==> src/rtl/fetch_pkg.sv <==
// Shared types and constants for the instruction fetch front-end.
package fetch_pkg;

  localparam int FETCH_DW   = 64;
  localparam int FETCH_STEP = 8;

  typedef struct packed {
    logic [FETCH_DW-1:0] addr;
    logic [FETCH_DW-1:0] data;
  } fetch_entry_t;

  typedef enum logic [1:0] {
    BOOT,
    RUN,
    HALTED
  } fetch_state_e;

  function automatic logic [FETCH_DW-1:0] align_dw(input logic [FETCH_DW-1:0] a);
    return {a[FETCH_DW-1:3], 3'b000};
  endfunction

endpackage

==> src/rtl/fetch_fifo.sv <==
// Registered in-order FIFO of fetched {address, data} doublewords.
// The head reads as all-zero while the FIFO is empty.
module fetch_fifo
  import fetch_pkg::*;
#(
  parameter int DEPTH = 4,
  localparam int AW = $clog2(DEPTH),
  localparam int CW = $clog2(DEPTH + 1)
) (
  input  logic          clk_i,
  input  logic          rst_ni,
  input  logic          push,
  input  logic          pop,
  input  logic          flush,
  input  fetch_entry_t  wdata,
  output fetch_entry_t  rdata,
  output logic          full,
  output logic          empty,
  output logic [CW-1:0] usage
);

  fetch_entry_t  mem [DEPTH];
  logic [AW-1:0] wr_ptr;
  logic [AW-1:0] rd_ptr;
  logic [CW-1:0] count;
  logic          do_push;
  logic          do_pop;

  assign empty   = (count == '0);
  assign full    = (count == CW'(DEPTH));
  assign do_pop  = pop & ~empty;
  assign do_push = push & (~full | do_pop);
  assign usage   = count;

  always_ff @(posedge clk_i) begin
    if (!rst_ni) begin
      wr_ptr <= '0;
      rd_ptr <= '0;
      count  <= '0;
    end else if (flush) begin
      wr_ptr <= '0;
      rd_ptr <= '0;
      count  <= '0;
    end else begin
      if (do_push) wr_ptr <= wr_ptr + 1'b1;
      if (do_pop)  rd_ptr <= rd_ptr + 1'b1;
      count <= count + CW'(do_push) - CW'(do_pop);
    end
  end

  // NOTE: storage is deliberately not reset; validity comes only from count,
  // so clearing the array would buy nothing but reset fan-out.
  always_ff @(posedge clk_i) begin
    if (do_push && !flush) mem[wr_ptr] <= wdata;
  end

  assign rdata = empty ? '0 : mem[rd_ptr];

endmodule

==> src/rtl/instr_fetch_unit.sv <==
// Sequential doubleword fetch front-end with credit-based request issue,
// flush/redirect and halt. Define FETCH_PERF_EN to build the stall counter.
module instr_fetch_unit
  import fetch_pkg::*;
#(
  parameter int          DEPTH     = 4,
  parameter logic [63:0] BOOT_ADDR = 64'h0
) (
  input  logic        clk_i,
  input  logic        rst_ni,
  input  logic        flush_i,
  input  logic [63:0] flush_pc_i,
  input  logic        halt_i,
  output logic [63:0] instr_if_address_o,
  output logic        instr_if_data_req_o,
  input  logic        instr_if_data_gnt_i,
  input  logic        instr_if_data_rvalid_i,
  input  logic [63:0] instr_if_data_rdata_i,
  output logic        fetch_valid_o,
  output logic [63:0] fetch_addr_o,
  output logic [63:0] fetch_rdata_o,
  input  logic        fetch_ready_i,
  output logic [31:0] fetch_stall_cnt_o
);

  localparam int CW = $clog2(DEPTH + 1);

  fetch_state_e  state, state_next;
  logic [63:0]   pc, rsp_pc;
  logic [CW-1:0] occ, outst, disc, outst_next, credit;
  logic          req, fire, rsp_ok, rsp_drop, push, pop, full, empty;
  fetch_entry_t  head;

  // Space still free once every live in-flight response has landed.
  assign credit     = CW'(DEPTH) - occ - (outst - disc);
  assign fire       = req & instr_if_data_gnt_i;
  assign rsp_ok     = instr_if_data_rvalid_i & (outst != '0);
  assign rsp_drop   = rsp_ok & (disc != '0);
  assign push       = rsp_ok & ~rsp_drop & ~flush_i;
  assign pop        = ~empty & fetch_ready_i;
  assign outst_next = outst + CW'(fire) - CW'(rsp_ok);

  always_ff @(posedge clk_i) begin
    if (!rst_ni) state <= BOOT;
    else         state <= state_next;
  end

  // NOTE: every always_comb output gets its default first, so no path can
  // leave one unassigned and infer a latch.
  always_comb begin
    state_next = state;
    req        = 1'b0;
    // BOOT, RUN and HALTED all resolve the same way, flush included.
    state_next = halt_i ? HALTED : RUN;
    req        = (state == RUN) & ~halt_i & ~flush_i & (credit != '0);
  end

  always_ff @(posedge clk_i) begin
    if (!rst_ni) begin
      pc     <= align_dw(BOOT_ADDR);
      rsp_pc <= align_dw(BOOT_ADDR);
      outst  <= '0;
      disc   <= '0;
    end else begin
      outst <= outst_next;
      if (flush_i) begin
        pc     <= align_dw(flush_pc_i);
        rsp_pc <= align_dw(flush_pc_i);
        disc   <= outst_next;
      end else begin
        if (state == BOOT) begin
          pc     <= align_dw(BOOT_ADDR);
          rsp_pc <= align_dw(BOOT_ADDR);
        end else begin
          if (fire) pc     <= pc + 64'(FETCH_STEP);
          if (push) rsp_pc <= rsp_pc + 64'(FETCH_STEP);
        end
        if (rsp_drop) disc <= disc - 1'b1;
      end
    end
  end

  fetch_fifo #(.DEPTH(DEPTH)) u_fifo (
    .clk_i  (clk_i),
    .rst_ni (rst_ni),
    .push   (push),
    .pop    (pop),
    .flush  (flush_i),
    .wdata  ('{addr: rsp_pc, data: instr_if_data_rdata_i}),
    .rdata  (head),
    .full   (full),
    .empty  (empty),
    .usage  (occ)
  );

  assign instr_if_address_o  = pc;
  assign instr_if_data_req_o = req;
  assign fetch_valid_o       = ~empty;
  assign fetch_addr_o        = head.addr;
  assign fetch_rdata_o       = head.data;

`ifdef FETCH_PERF_EN
  logic [31:0] stall_cnt;

  always_ff @(posedge clk_i) begin
    if (!rst_ni) begin
      stall_cnt <= '0;
    end else if ((state == RUN) && !halt_i && empty && (stall_cnt != '1)) begin
      stall_cnt <= stall_cnt + 32'd1;
    end
  end

  assign fetch_stall_cnt_o = stall_cnt;
`else
  assign fetch_stall_cnt_o = '0;
`endif

  rvalid_without_request: assert property (@(posedge clk_i) disable iff (!rst_ni)
    !(instr_if_data_rvalid_i && (outst == '0)));

  // The credit scheme guarantees a full FIFO is never pushed without a pop.
  no_overflow: assert property (@(posedge clk_i) disable iff (!rst_ni)
    !(push && full && !pop));

endmodule

==> config.mk <==
export PLATFORM = ihp-sg13g2
export DESIGN_NAME = instr_fetch_unit
export DESIGN_NICKNAME = d
export VERILOG_FILES = /design/src/rtl/fetch_pkg.sv /design/src/rtl/fetch_fifo.sv /design/src/rtl/instr_fetch_unit.sv
export SDC_FILE = /design/constraint.sdc
export NUM_CORES = 1
export LEC_CHECK = 0
export BUFFER_PORTS_ARGS = -buffer_cell sg13g2_buf_2
export CORE_UTILIZATION = 60
export CTS_CLUSTER_DIAMETER = 60
export CTS_CLUSTER_SIZE = 7
export DETAILED_ROUTE_END_ITERATION = 6
export PLACE_DENSITY = 0.88
export RECOVER_POWER = 50
export SYNTH_ARGS = -nofsm -noshare
export SYNTH_HDL_FRONTEND = slang
export SYNTH_SLANG_ARGS = --single-unit
export TNS_END_PERCENT = 100
==> constraint.sdc <==
create_clock -name clk_i -period 3.55 [get_ports clk_i]
set_clock_uncertainty 0.15 [all_clocks]
set_input_delay 0.71 -clock clk_i [delete_from_list [all_inputs] [get_ports clk_i]]
set_output_delay 0.71 -clock clk_i [all_outputs]
set_load 0.01 [all_outputs]
-- Word-level counts from Yosys, hierarchy flattened
Memories as Yosys holds them, arrays and structs flattened. A register that Yosys moved wholly into a read port is not among the register bits.
Index checks and enable logic that the tools add are counted.
- register bits: 143
- memory bits (writable): 512
- input port bits: 135
- output and inout port bits: 226
- logic and storage cells: 69
- memories: 1
- add/subtract/negate cells: 12
- eq/ne operators: 2
- muxes and demuxes: 14
- bitwise operators: 18
- reduce and logical (&&, ||, !) cells: 12
- memories (name ; depth ; width ; read ports ; clocked after Yosys merged registers in ; write ports ; RTL line ; source):
    u_fifo.mem ; 4 ; 128 ; 1 ; 1 ; 1 ; fetch_fifo.sv:22 ; fetch_entry_t mem [DEPTH];
- operator list (kind ; count):
    $mux 64 ; 6
    $add 64x4->64 const B ; 2
    $mux 128 ; 1
    $reduce_bool 3->1 ; 5
    $and 1x1->1 ; 11
    $add 3x1->3 ; 2
    $mux 2 ; 3
    $mux 3 ; 2
    $not 1->1 ; 6
    $sub 3x1->3 ; 2
    $sub 3x3->3 ; 2
    $add 2x1->2 const B ; 2
    $eq 3x3->1 const B ; 1
    $logic_not 3->1 ; 1
    $reduce_or 3->1 ; 1
    $sub 3x1->3 const B ; 1
    $sub 3x3->3 const A ; 1
    $eq 2x1->1 const B ; 1
    $logic_not 2->1 ; 1
    $mux 1 ; 2
    $reduce_bool 2->1 ; 1
    $reduce_or 2->1 ; 1
    $logic_and 1x1->1 ; 1
    $logic_not 1->1 ; 1
    $or 1x1->1 ; 1

-- Logic depth before layout (Yosys ltp)
Gate-level depths: netlist (run 1).
- depth in word-level cells: 10
- mapped depth: 13
- depth with buffers taken out: 7

-- By module
From an unflattened synthesis (run 1), not the netlist that was laid out.
- cell total of the unflattened synthesis: 2645
- area, all modules: 60037.4 um^2
- by module, submodules not included (module ; instances ; cells each ; area an instance (um^2) ; seq. area each (um^2)):
    fetch_fifo ; 1 ; 1450 ; 43739.7 ; 25523.2
    instr_fetch_unit ; 1 ; 1195 ; 16297.7 ; 6368.5

-- Worst setup path before layout (run 1)
Ideal clock, no wire load.
- path type: input -> register
- from: input flush_i
- to: memory u_fifo.mem[0][108] (netlist bit)
- library setup time: 0.122 ns
- data arrival time: 1.835 ns
- data required time: 3.278 ns
- setup slack: 1.443 ns
- cell stages on the path: 9
- buffers on the path: 5
- cell sequence: buf_4 -> or2_1 -> or4_1 -> buf_4 -> nor4_1 -> buf_2 -> buf_2 -> buf_4 -> mux2_1
- word-level cells in the longest chain between the ends: 6
- elaborated cells between the ends (all ways): 7
- those cells by class: mux (2); bitwise (3); reduce/logical (2)
- RTL lines (item ; RTL line ; source):
    start, declared ; instr_fetch_unit.sv:11 ; input logic flush_i,
    $not 1->1 ; instr_fetch_unit.sv:39 ; assign push = rsp_ok & ~rsp_drop & ~flush_i;
    $and 1x1->1 ; instr_fetch_unit.sv:39 ;
    $and 1x1->1 ; fetch_fifo.sv:32 ; assign do_push = push & (~full | do_pop);
    $logic_and 1x1->1 (*) ; fetch_fifo.sv:54 ; if (do_push && !flush) mem[wr_ptr] <= wdata;
    $mux 1 (*) ; fetch_fifo.sv:54 ;
    $mux 1 (not written as such) (*) ; fetch_fifo.sv:54 ;
    end, declared ; fetch_fifo.sv:22 ;
Every way passes the cells marked *; elsewhere a longest branch is shown, timed or not.

==> results.yml, run 1 <==
status:
  outcome: "finished, violations left"
  violations: "fanout limit"
floorplanning:
  core_um2: 97200
  die-area_um2: 122000
  num_rows: 82
  die_h_um: 349
  die_w_um: 349
  io_pins: 361
  start_util_pct: 60.8
  taps: 0
global_routing:
  grt.total_usage_pct: 13.0
  overflow: 0
  grt_pass1_vias: 24498
  antenna_found_initial: 0
  grt_max_degree: 17
  grt_pass1_wl_mm: 187
finish:
  syn_to_final_growth_pct: 19.6
  nFillCells: 3815
  fin_nets: 3941
  drive_gt1_share_pct: 10.4
  fin_area_um2: 70600
  diodes: 0
  layoutNonFillerInstCount: 3819
clock_network:
  ctsHoldBuffers: 0
  clk_latency_ps: 350
  h-tree-depth: 4
  clkSinkCount: 639
  cts_resized: 0
  numCtsBuffers: 112
  clockBufferDepth: 3
  clkTransAtPathRegs_ps: 20
  cts_setup_buffers: 0
  cts_root_buf: "buf_16"
  cts_tree: "built"
sta:
  drv_fanout: 1
  relSlewSlack_pct: 75.1
  fin_crit_ps: 2920
  worstMarginPinSlew_ps: 623
  setup_viol: 0
  whs_ps: 133
  min_period_over_period_pct: 82.4
  fmax_mhz: 342
  rsz0062_at_grt: "no"
  slew_violations: 0
  tns_ps: 0
  hold_viol_final: 0
route:
  ant_nets: 0
  first_pass_iters: 5
  wl_per_cell_um: 32.6
  vias: 23970
  drt_iter0_markers: 1681
  drc: 0
  vias_per_cell: 6.28
  wl_mm: 125
critical_path:
  cp_cell_sequence: "buf_1, buf_1, mux4_1, and2_1, buf_2"
  critPathTopFamily: "buffers and inverters"
  critPathKind: "reg -> out"
  cp.required_ps: 2690
  max_stage_delay_ps: 430
  ff2ff_setup_slack_ps: 770
  cp_max_fo: 8
  end_kind: "primary output"
  cp_slowest_cell: "buf_1"
  crit_path_frequent_cell: "buf_1"
  critPathLaunchType: "register"
  cp.arrival_ps: 2060
  cp_num_buf_inv: 3
yosys:
  netlist.area_leader.share_pct: 53.0
  syn_area_per_cell_um2: 21.2
  synthFlopType: "dfrbpq_1"
  yosysMostFrequentCell: "dfrbpq_1"
  netlist_top_cells_count: "639 x dfrbpq_1, 452 x mux2_1, 195 x buf_1"
  synthDistinctLibCells: 36
  yosys_warnings: 1
  synth_area_leaders: "dfrbpq_1 53%, mux2_1 14%, mux4_1 8.1%"
  syn_inst: 2784
  ys_seq_elements: 639
  ys_seq_area_share_pct: 53.0
  synth_area_leader_cell: "dfrbpq_1"
  synthesis.area_um2: 59100
placed_design:
  place_inst: 3692
  detailed_place.area_um2: 65500
  gp_congestion: 0.570
  io_buffers: 319
  hpwl_mm: 92.4
pwr:
  powerDensity_nw_per_um2: 282
  p_leak_nw: 2190
  p_total_mw: 19.9
  peakVddDrop_v: 0.00743
job:
  max_cap_viol_count: 0
hold_path:
  hold_path_class: "reg -> reg"
-- worst min-delay path, stage by stage (launching register included) --
cell	delay (ps)
dfrbpq_1	170
nand2_1	40
o21ai_1	40
-- power breakdown --
part	total (mW)	switching, mW	internal (mW)
logic	1.84	0.802	1.04
registers	11.1	0.315	10.8
clock network	6.99	2.26	4.73
-- worst paths after layout --
path / startpoint / to / cells past startpoint
setup / recovery: register / fetch_rdata_o[49] / 5
hold / removal: u_fifo.mem[3][112] / u_fifo.mem[3][112] / 2
setup reg to reg: rsp_pc[5] / rsp_pc[59] / 7
hold reg to reg: u_fifo.mem[3][112] / u_fifo.mem[3][112] / 2
-- stage by stage --
step                worst slack, ps  util, %
detailed placement              709     67.4
floorplan                      1440        -
CTS                             593     72.9
finish                          626     72.7
global route                    479     72.7
global placement                691     67.4
-- cells by family (layout without fill, tap and decap cells) --
logic type,Yosys count,count (layout),synth area share (%)
mux,577,577,22.0
simple gates,731,731,11.4
xor+xnor,16,16,0.393
flops,639,639,53.0
buf+inv,432,792,6.42
compound gates,387,387,6.79
other cells,2,677,0.0246
-- per-layer routing --
| metal | up-vias | track usage [%] | wire, um |
|---|---|---|---|
| Metal5 | - | 0 | 142 |
| Metal4 | 32 | 0.318 | 5100 |
| Metal3 | 832 | 21.1 | 56300 |
| Metal2 | 11193 | 31.6 | 63000 |
| Metal1 | 11913 | - | - |
-- placed cells by master, fill, tap and decap left out, types with 7 or more instances in the layout --
cell type | synthesis | routed
nand2b_1 | 25 | 25
nor2_1 | 65 | 69
nand3_1 | 58 | 58
nor4_1 | 33 | 35
tiehi | 1 | 639
buf_1 | 195 | 327
and3_1 | 28 | 28
and2_1 | 180 | 180
a21oi_1 | 91 | 91
mux2_1 | 452 | 452
tielo | 1 | 38
nor2b_1 | 7 | 7
dfrbpq_1 | 639 | 639
a221oi_1 | 69 | 69
or2_1 | 18 | 18
inv_1 | 71 | 79
and4_1 | 24 | 24
a22oi_1 | 12 | 12
a21o_1 | 29 | 29
nand2_1 | 181 | 182
xor2_1 | 8 | 8
nor3_1 | 48 | 49
o21ai_1 | 186 | 186
xnor2_1 | 8 | 8
nand4_1 | 32 | 32
buf_2 | 97 | 265
buf_16 | 0 | 114
mux4_1 | 125 | 125
-- state kept, by name, indices dropped and copies added, names as in the netlist, named ones only --
signal,flops
disc,3
instr_if_address_o,61
outst,3
rsp_pc,61
state,2
u_fifo.mem,500
u_fifo.rd_ptr,2
u_fifo.usage,3
u_fifo.wr_ptr,2
-- area by class of cell --
class	instances	area (um^2)	area share, %
multi-input combinational	1711	23900	33.8
clock buffer	117	5240	7.42
inverter	71	386	0.547
tie	677	4910	6.96
sequential	639	31300	44.3
timing repair buffer	594	4820	6.83
clock inverter	10	58.1	0.0822
No activity file was read; power rests on OpenSTA's default activity.
==> run 2, diff against run 1 <==
CORE_UTILIZATION = 53   (was 60)
PLACE_DENSITY = 0.82   (was 0.88)
clock period = 2.6 ns   (was 3.55 ns; I/O delays follow)
==> run 2 against run 1 <==
Against the previous run: the run still ends with fanout limit unresolved; hold slack worse by 0.65 ps; register-to-register slack worse by 550 ps; combinational power up 36%; wire length down 1.6%; die area up 12%; cell count up 1.3%; largest power group unchanged; highest routed layer unchanged.
==> results.yml, run 2 (synthesized netlist as in run 1, its figures left out) <==
finish:
  syn_to_final_growth_pct: 21.6
  fin_area_um2: 71800
  regMostFlops: "u_fifo.mem"
  nFillCells: 4873
  largest_register_ffs: 500
  fin_nets: 3969
  drive_gt1_share_pct: 11.7
  final_cell_mix: "639 x dfrbpq_1, 639 x tiehi, 452 x mux2_1, 330 x buf_1, 273 x buf_2"
  diodes: 0
sta:
  worstMarginPinSlew_ps: 486
  relSlewSlack_pct: 80.6
  drv_fanout: 1
  rsz0062_at_grt: "no"
  setup_viol: 0
  min_period_over_period_pct: 91.6
  fin_crit_ps: 2380
  hold_viol_final: 0
  fmax_mhz: 420
  tns_ps: 0
  slew_violations: 0
global_routing:
  grt_pass1_wl_mm: 184
  busiest_layer: "Metal2"
  grt_max_degree: 17
  overflow: 0
  grt_use_metal2_pct: 27.2
  use_metal4_pct: 0.562
  grt_use_metal3_pct: 19.0
  grt.total_usage_pct: 11.5
  antenna_found_initial: 0
  grt_pass1_vias: 24731
route:
  drt_iter0_markers: 1477
  vias: 23924
  wl_metal2_mm: 60.8
  wl_mm: 123
  drc: 0
  vias_per_cell: 6.18
  wl_per_cell_um: 31.7
  first_pass_iters: 5
  route.metal3.wl_mm: 56.1
  wl_metal4_mm: 5.49
  ant_nets: 0
floorplanning:
  core_um2: 110000
  die-area_um2: 136000
  die_w_um: 369
  num_rows: 87
  taps: 0
  io_pins: 361
  die_h_um: 369
  start_util_pct: 53.9
clock_network:
  clk_latency_ps: 350
  cts_tree: "built"
  ctsHoldBuffers: 0
  numCtsBuffers: 115
  cts_resized: 1
  clockBufferDepth: 3
  h-tree-depth: 4
  cts_root_buf: "buf_16"
  clkTransAtPathRegs_ps: 20
  clkSinkCount: 639
  cts_setup_buffers: 0
status:
  outcome: "finished, violations left"
  violations: "fanout limit"
pwr:
  peakVddDrop_v: 0.0225
  powerDensity_nw_per_um2: 395
  p_total_mw: 28.3
  p_leak_nw: 2890
placed_design:
  hpwl_mm: 93.4
  io_buffers: 319
  detailed_place.area_um2: 66100
  gp_congestion: 0.556
critical_path:
  cp.required_ps: 1930
  cp.arrival_ps: 1710
  cp_max_fo: 7
  end_kind: "primary output"
  critPathLaunchType: "register"
  critPathKind: "reg -> out"
job:
  max_cap_viol_count: 0
hold_path:
  hold_path_class: "reg -> reg"
==> run 2: final timing paths <==
| kind | start | end | slack [ps] | cells past startpoint |
|---|---|---|---|---|
| worst max-delay path | register | fetch_rdata_o[0] | 220 | 5 |
| worst min-delay path | u_fifo.mem[1][100] | u_fifo.mem[1][100] | 130 | 2 |
| worst max register to register | outst[1] | u_fifo.mem[1][33] | 220 | 10 |
| worst min register to register | u_fifo.mem[1][100] | u_fifo.mem[1][100] | 130 | 2 |
==> run 2: layer usage <==
metal,share of wire (%),up-vias
Metal1,-,11996
Metal2,50,11085
Metal3,46,824
Metal4,4.5,19
Metal5,0.14,-
==> run 2: critical path, cell delays in order, from the launching register on <==
cell	delay, ps
dfrbpq_1	310
buf_4	210
buf_1	320
mux4_1	340
and2_1	100
buf_2	90
==> run 2: cell type report <==
cell class	instances	area (um^2)	share of cell area, %
multi-input combinational	1711	23900	33.3
inverter	71	386	0.538
tie	677	4910	6.84
sequential	639	31300	43.6
clock inverter	18	116	0.162
timing repair buffer	619	5160	7.18
clock buffer	134	6010	8.37
==> run 2: through the flow <==
| stage | util [%] | worst slack (ps) | hold slack [ps] | cells |
|---|---|---|---|---|
| after detailed placement | 60.3 | 205 | 127 | 3717 |
| after floorplan | - | 683 | 112 | 3459 |
| after CTS | 65.9 | 135 | 120 | 3869 |
| after global placement | 60.3 | 238 | 122 | 3717 |
| after global routing | 65.6 | 34.0 | 121 | 3869 |
| final | 65.6 | 218 | 133 | 3869 |
==> run 2: power breakdown <==
group / switching, mW / internal [mW]
Sequential: 0.405 / 14.7
Clock: 3.33 / 7.40
Combinational: 1.06 / 1.44
Total: 4.80 / 23.5
==> run 3, diff against run 2 <==
SYNTH_HIERARCHICAL = 1   (was default)
==> run 3 against run 2 <==
Against the previous run: the run still ends with fanout limit unresolved; synthesized area is 1.6% higher; sequential share of layout area up 0.083 points; non-clock buffer count rose by 8; via count decreased by 1.7%; clock-buffer cell count is 2 higher.
==> results.yml, run 3 <==
clock_network:
  numCtsBuffers: 120
  clockBufferDepth: 3
  cts_root_buf: "buf_16"
  clkSinkCount: 651
  clk_latency_ps: 350
  h-tree-depth: 4
  cts_setup_buffers: 0
  cts_tree: "built"
  clkTransAtPathRegs_ps: 20
finish:
  largest_register_ffs: 512
  fin_area_um2: 73000
  regArea_um2: 31900
  drive_gt1_share_pct: 12.2
  syn_to_final_growth_pct: 21.7
  regMostFlops: "u_fifo/mem"
  fin_nets: 3969
  nFillCells: 5031
  final_cell_mix: "651 x dfrbpq_1, 651 x tiehi, 519 x mux2_1, 308 x buf_1, 302 x buf_2"
  multi_input_area_um2: 24100
sta:
  setup_viol: 0
  fmax_mhz: 409
  tns_ps: 0
  relSlewSlack_pct: 76.7
  layout_setup_ws_ps: 157
  hold_viol_final: 0
  rsz0062_at_grt: "no"
  min_period_over_period_pct: 94.0
  fin_crit_ps: 2440
  drv_fanout: 1
  slew_violations: 0
  worstMarginPinSlew_ps: 584
floorplanning:
  die-area_um2: 138000
  die_h_um: 372
  num_rows: 88
  die_w_um: 372
  taps: 0
  core_um2: 112000
  io_pins: 361
  start_util_pct: 53.7
global_routing:
  overflow: 0
  grt_pass1_vias: 24389
  grt_pass1_wl_mm: 183
  grt.total_usage_pct: 11.3
  antenna_found_initial: 0
  grt_max_degree: 17
critical_path:
  critPathKind: "reg -> reg"
  end_kind: "register"
  r2r_start: "rsp_pc[3]"
  cp.required_ps: 2670
  cp_max_fo: 8
  r2r_end: "rsp_pc[62]"
  cp.arrival_ps: 2520
  rr_worst_depth: 8
  ff2ff_setup_slack_ps: 160
  critPathLaunchType: "register"
placed_design:
  detailed_place.area_um2: 67200
  gp_congestion: 0.569
  io_buffers: 322
  hpwl_mm: 93.3
  pre_cts_slack_ps: 146
job:
  max_cap_viol_count: 0
route:
  drc: 0
  wl_per_cell_um: 31.5
  wl_mm: 122
  vias: 23526
  drt_iter0_markers: 1558
  vias_per_cell: 6.08
  first_pass_iters: 5
  ant_nets: 0
status:
  outcome: "finished, violations left"
  violations: "fanout limit"
hold_path:
  hold_path_end: "u_fifo/mem[2][49]"
  min_path_cells: 1
  hp-start: "u_fifo/mem[2][49]"
  hold_path_class: "reg -> reg"
pwr:
  powerDensity_nw_per_um2: 369
  peakVddDrop_v: 0.00675
  p_total_mw: 26.9
  p_leak_nw: 2940
yosys:
  syn_area_per_cell_um2: 22.7
  yosys_warnings: 4
  syn_inst: 2644
  synthesis.area_um2: 60000
[run 3: power by group]
group	total, mW	switching (mW)	internal (mW)
clock network	10.9	3.36	7.50
registers	14.5	0.227	14.3
logic	1.51	0.614	0.897
total	26.9	4.21	22.7
[run 3: routing by layer]
layer	wire length [um]	GRT usage [%]	vias to the layer above
Metal1	-	-	11966
Metal2	63200	27.8	10801
Metal3	53400	17.8	724
Metal4	4710	0.353	35
Metal5	443	0.0694	-
[run 3: timing repair]
item	in CTS	in global routing
setup endpoints to repair	8	0
hold buffers	0	0
hold endpoints to repair	0	0
resized for setup	1	0
[run 3: how the worst max path moves through the flow]
| stage | slack, ps | from | cells past startpoint | to |
|---|---|---|---|---|
| 2_1_floorplan | 420 | flush_i | 13 | u_fifo/mem[3][100] |
| 3_3_place_gp | 240 | flush_i | 10 | instr_if_address_o[22] |
| 3_5_place_dp | 150 | flush_i | 10 | instr_if_address_o[22] |
| 4_1_cts | 120 | u_fifo/usage[2] | 7 | fetch_rdata_o[15] |
| 5_1_grt | 20 | rsp_pc[3] | 8 | rsp_pc[62] |
| 6_report | 160 | rsp_pc[3] | 8 | rsp_pc[62] |
[run 3: area by class of cell]
| type | instances | area share (%) |
|---|---|---|
| Clock inverter | 21 | 0.211 |
| Timing Repair Buffer | 627 | 7.27 |
| Multi-Input combinational cell | 1666 | 33.1 |
| Clock buffer | 136 | 8.33 |
| Antenna cell | 1 | 0.00745 |
| Inverter | 70 | 0.522 |
| Sequential cell | 651 | 43.7 |
| Tie cell | 698 | 6.94 |
[run 3: through the flow]
step	util [%]	hold slack, ps	cells
4_1_cts	65.7	130	3869
3_5_place_dp	60.1	155	3712
3_3_place_gp	60.1	147	3712
2_1_floorplan	-	148	3339
6_report	65.3	164	3870
5_1_grt	65.3	140	3869
[run 3: critical path, stage by stage, from the launching register on]
cell	delay, ps
dfrbpq_1	270
and3_1	230
nand4_1	160
buf_1	210
nor4_1	530
nand2_1	330
nor2_1	220
xnor2_1	140
o21ai_1	80
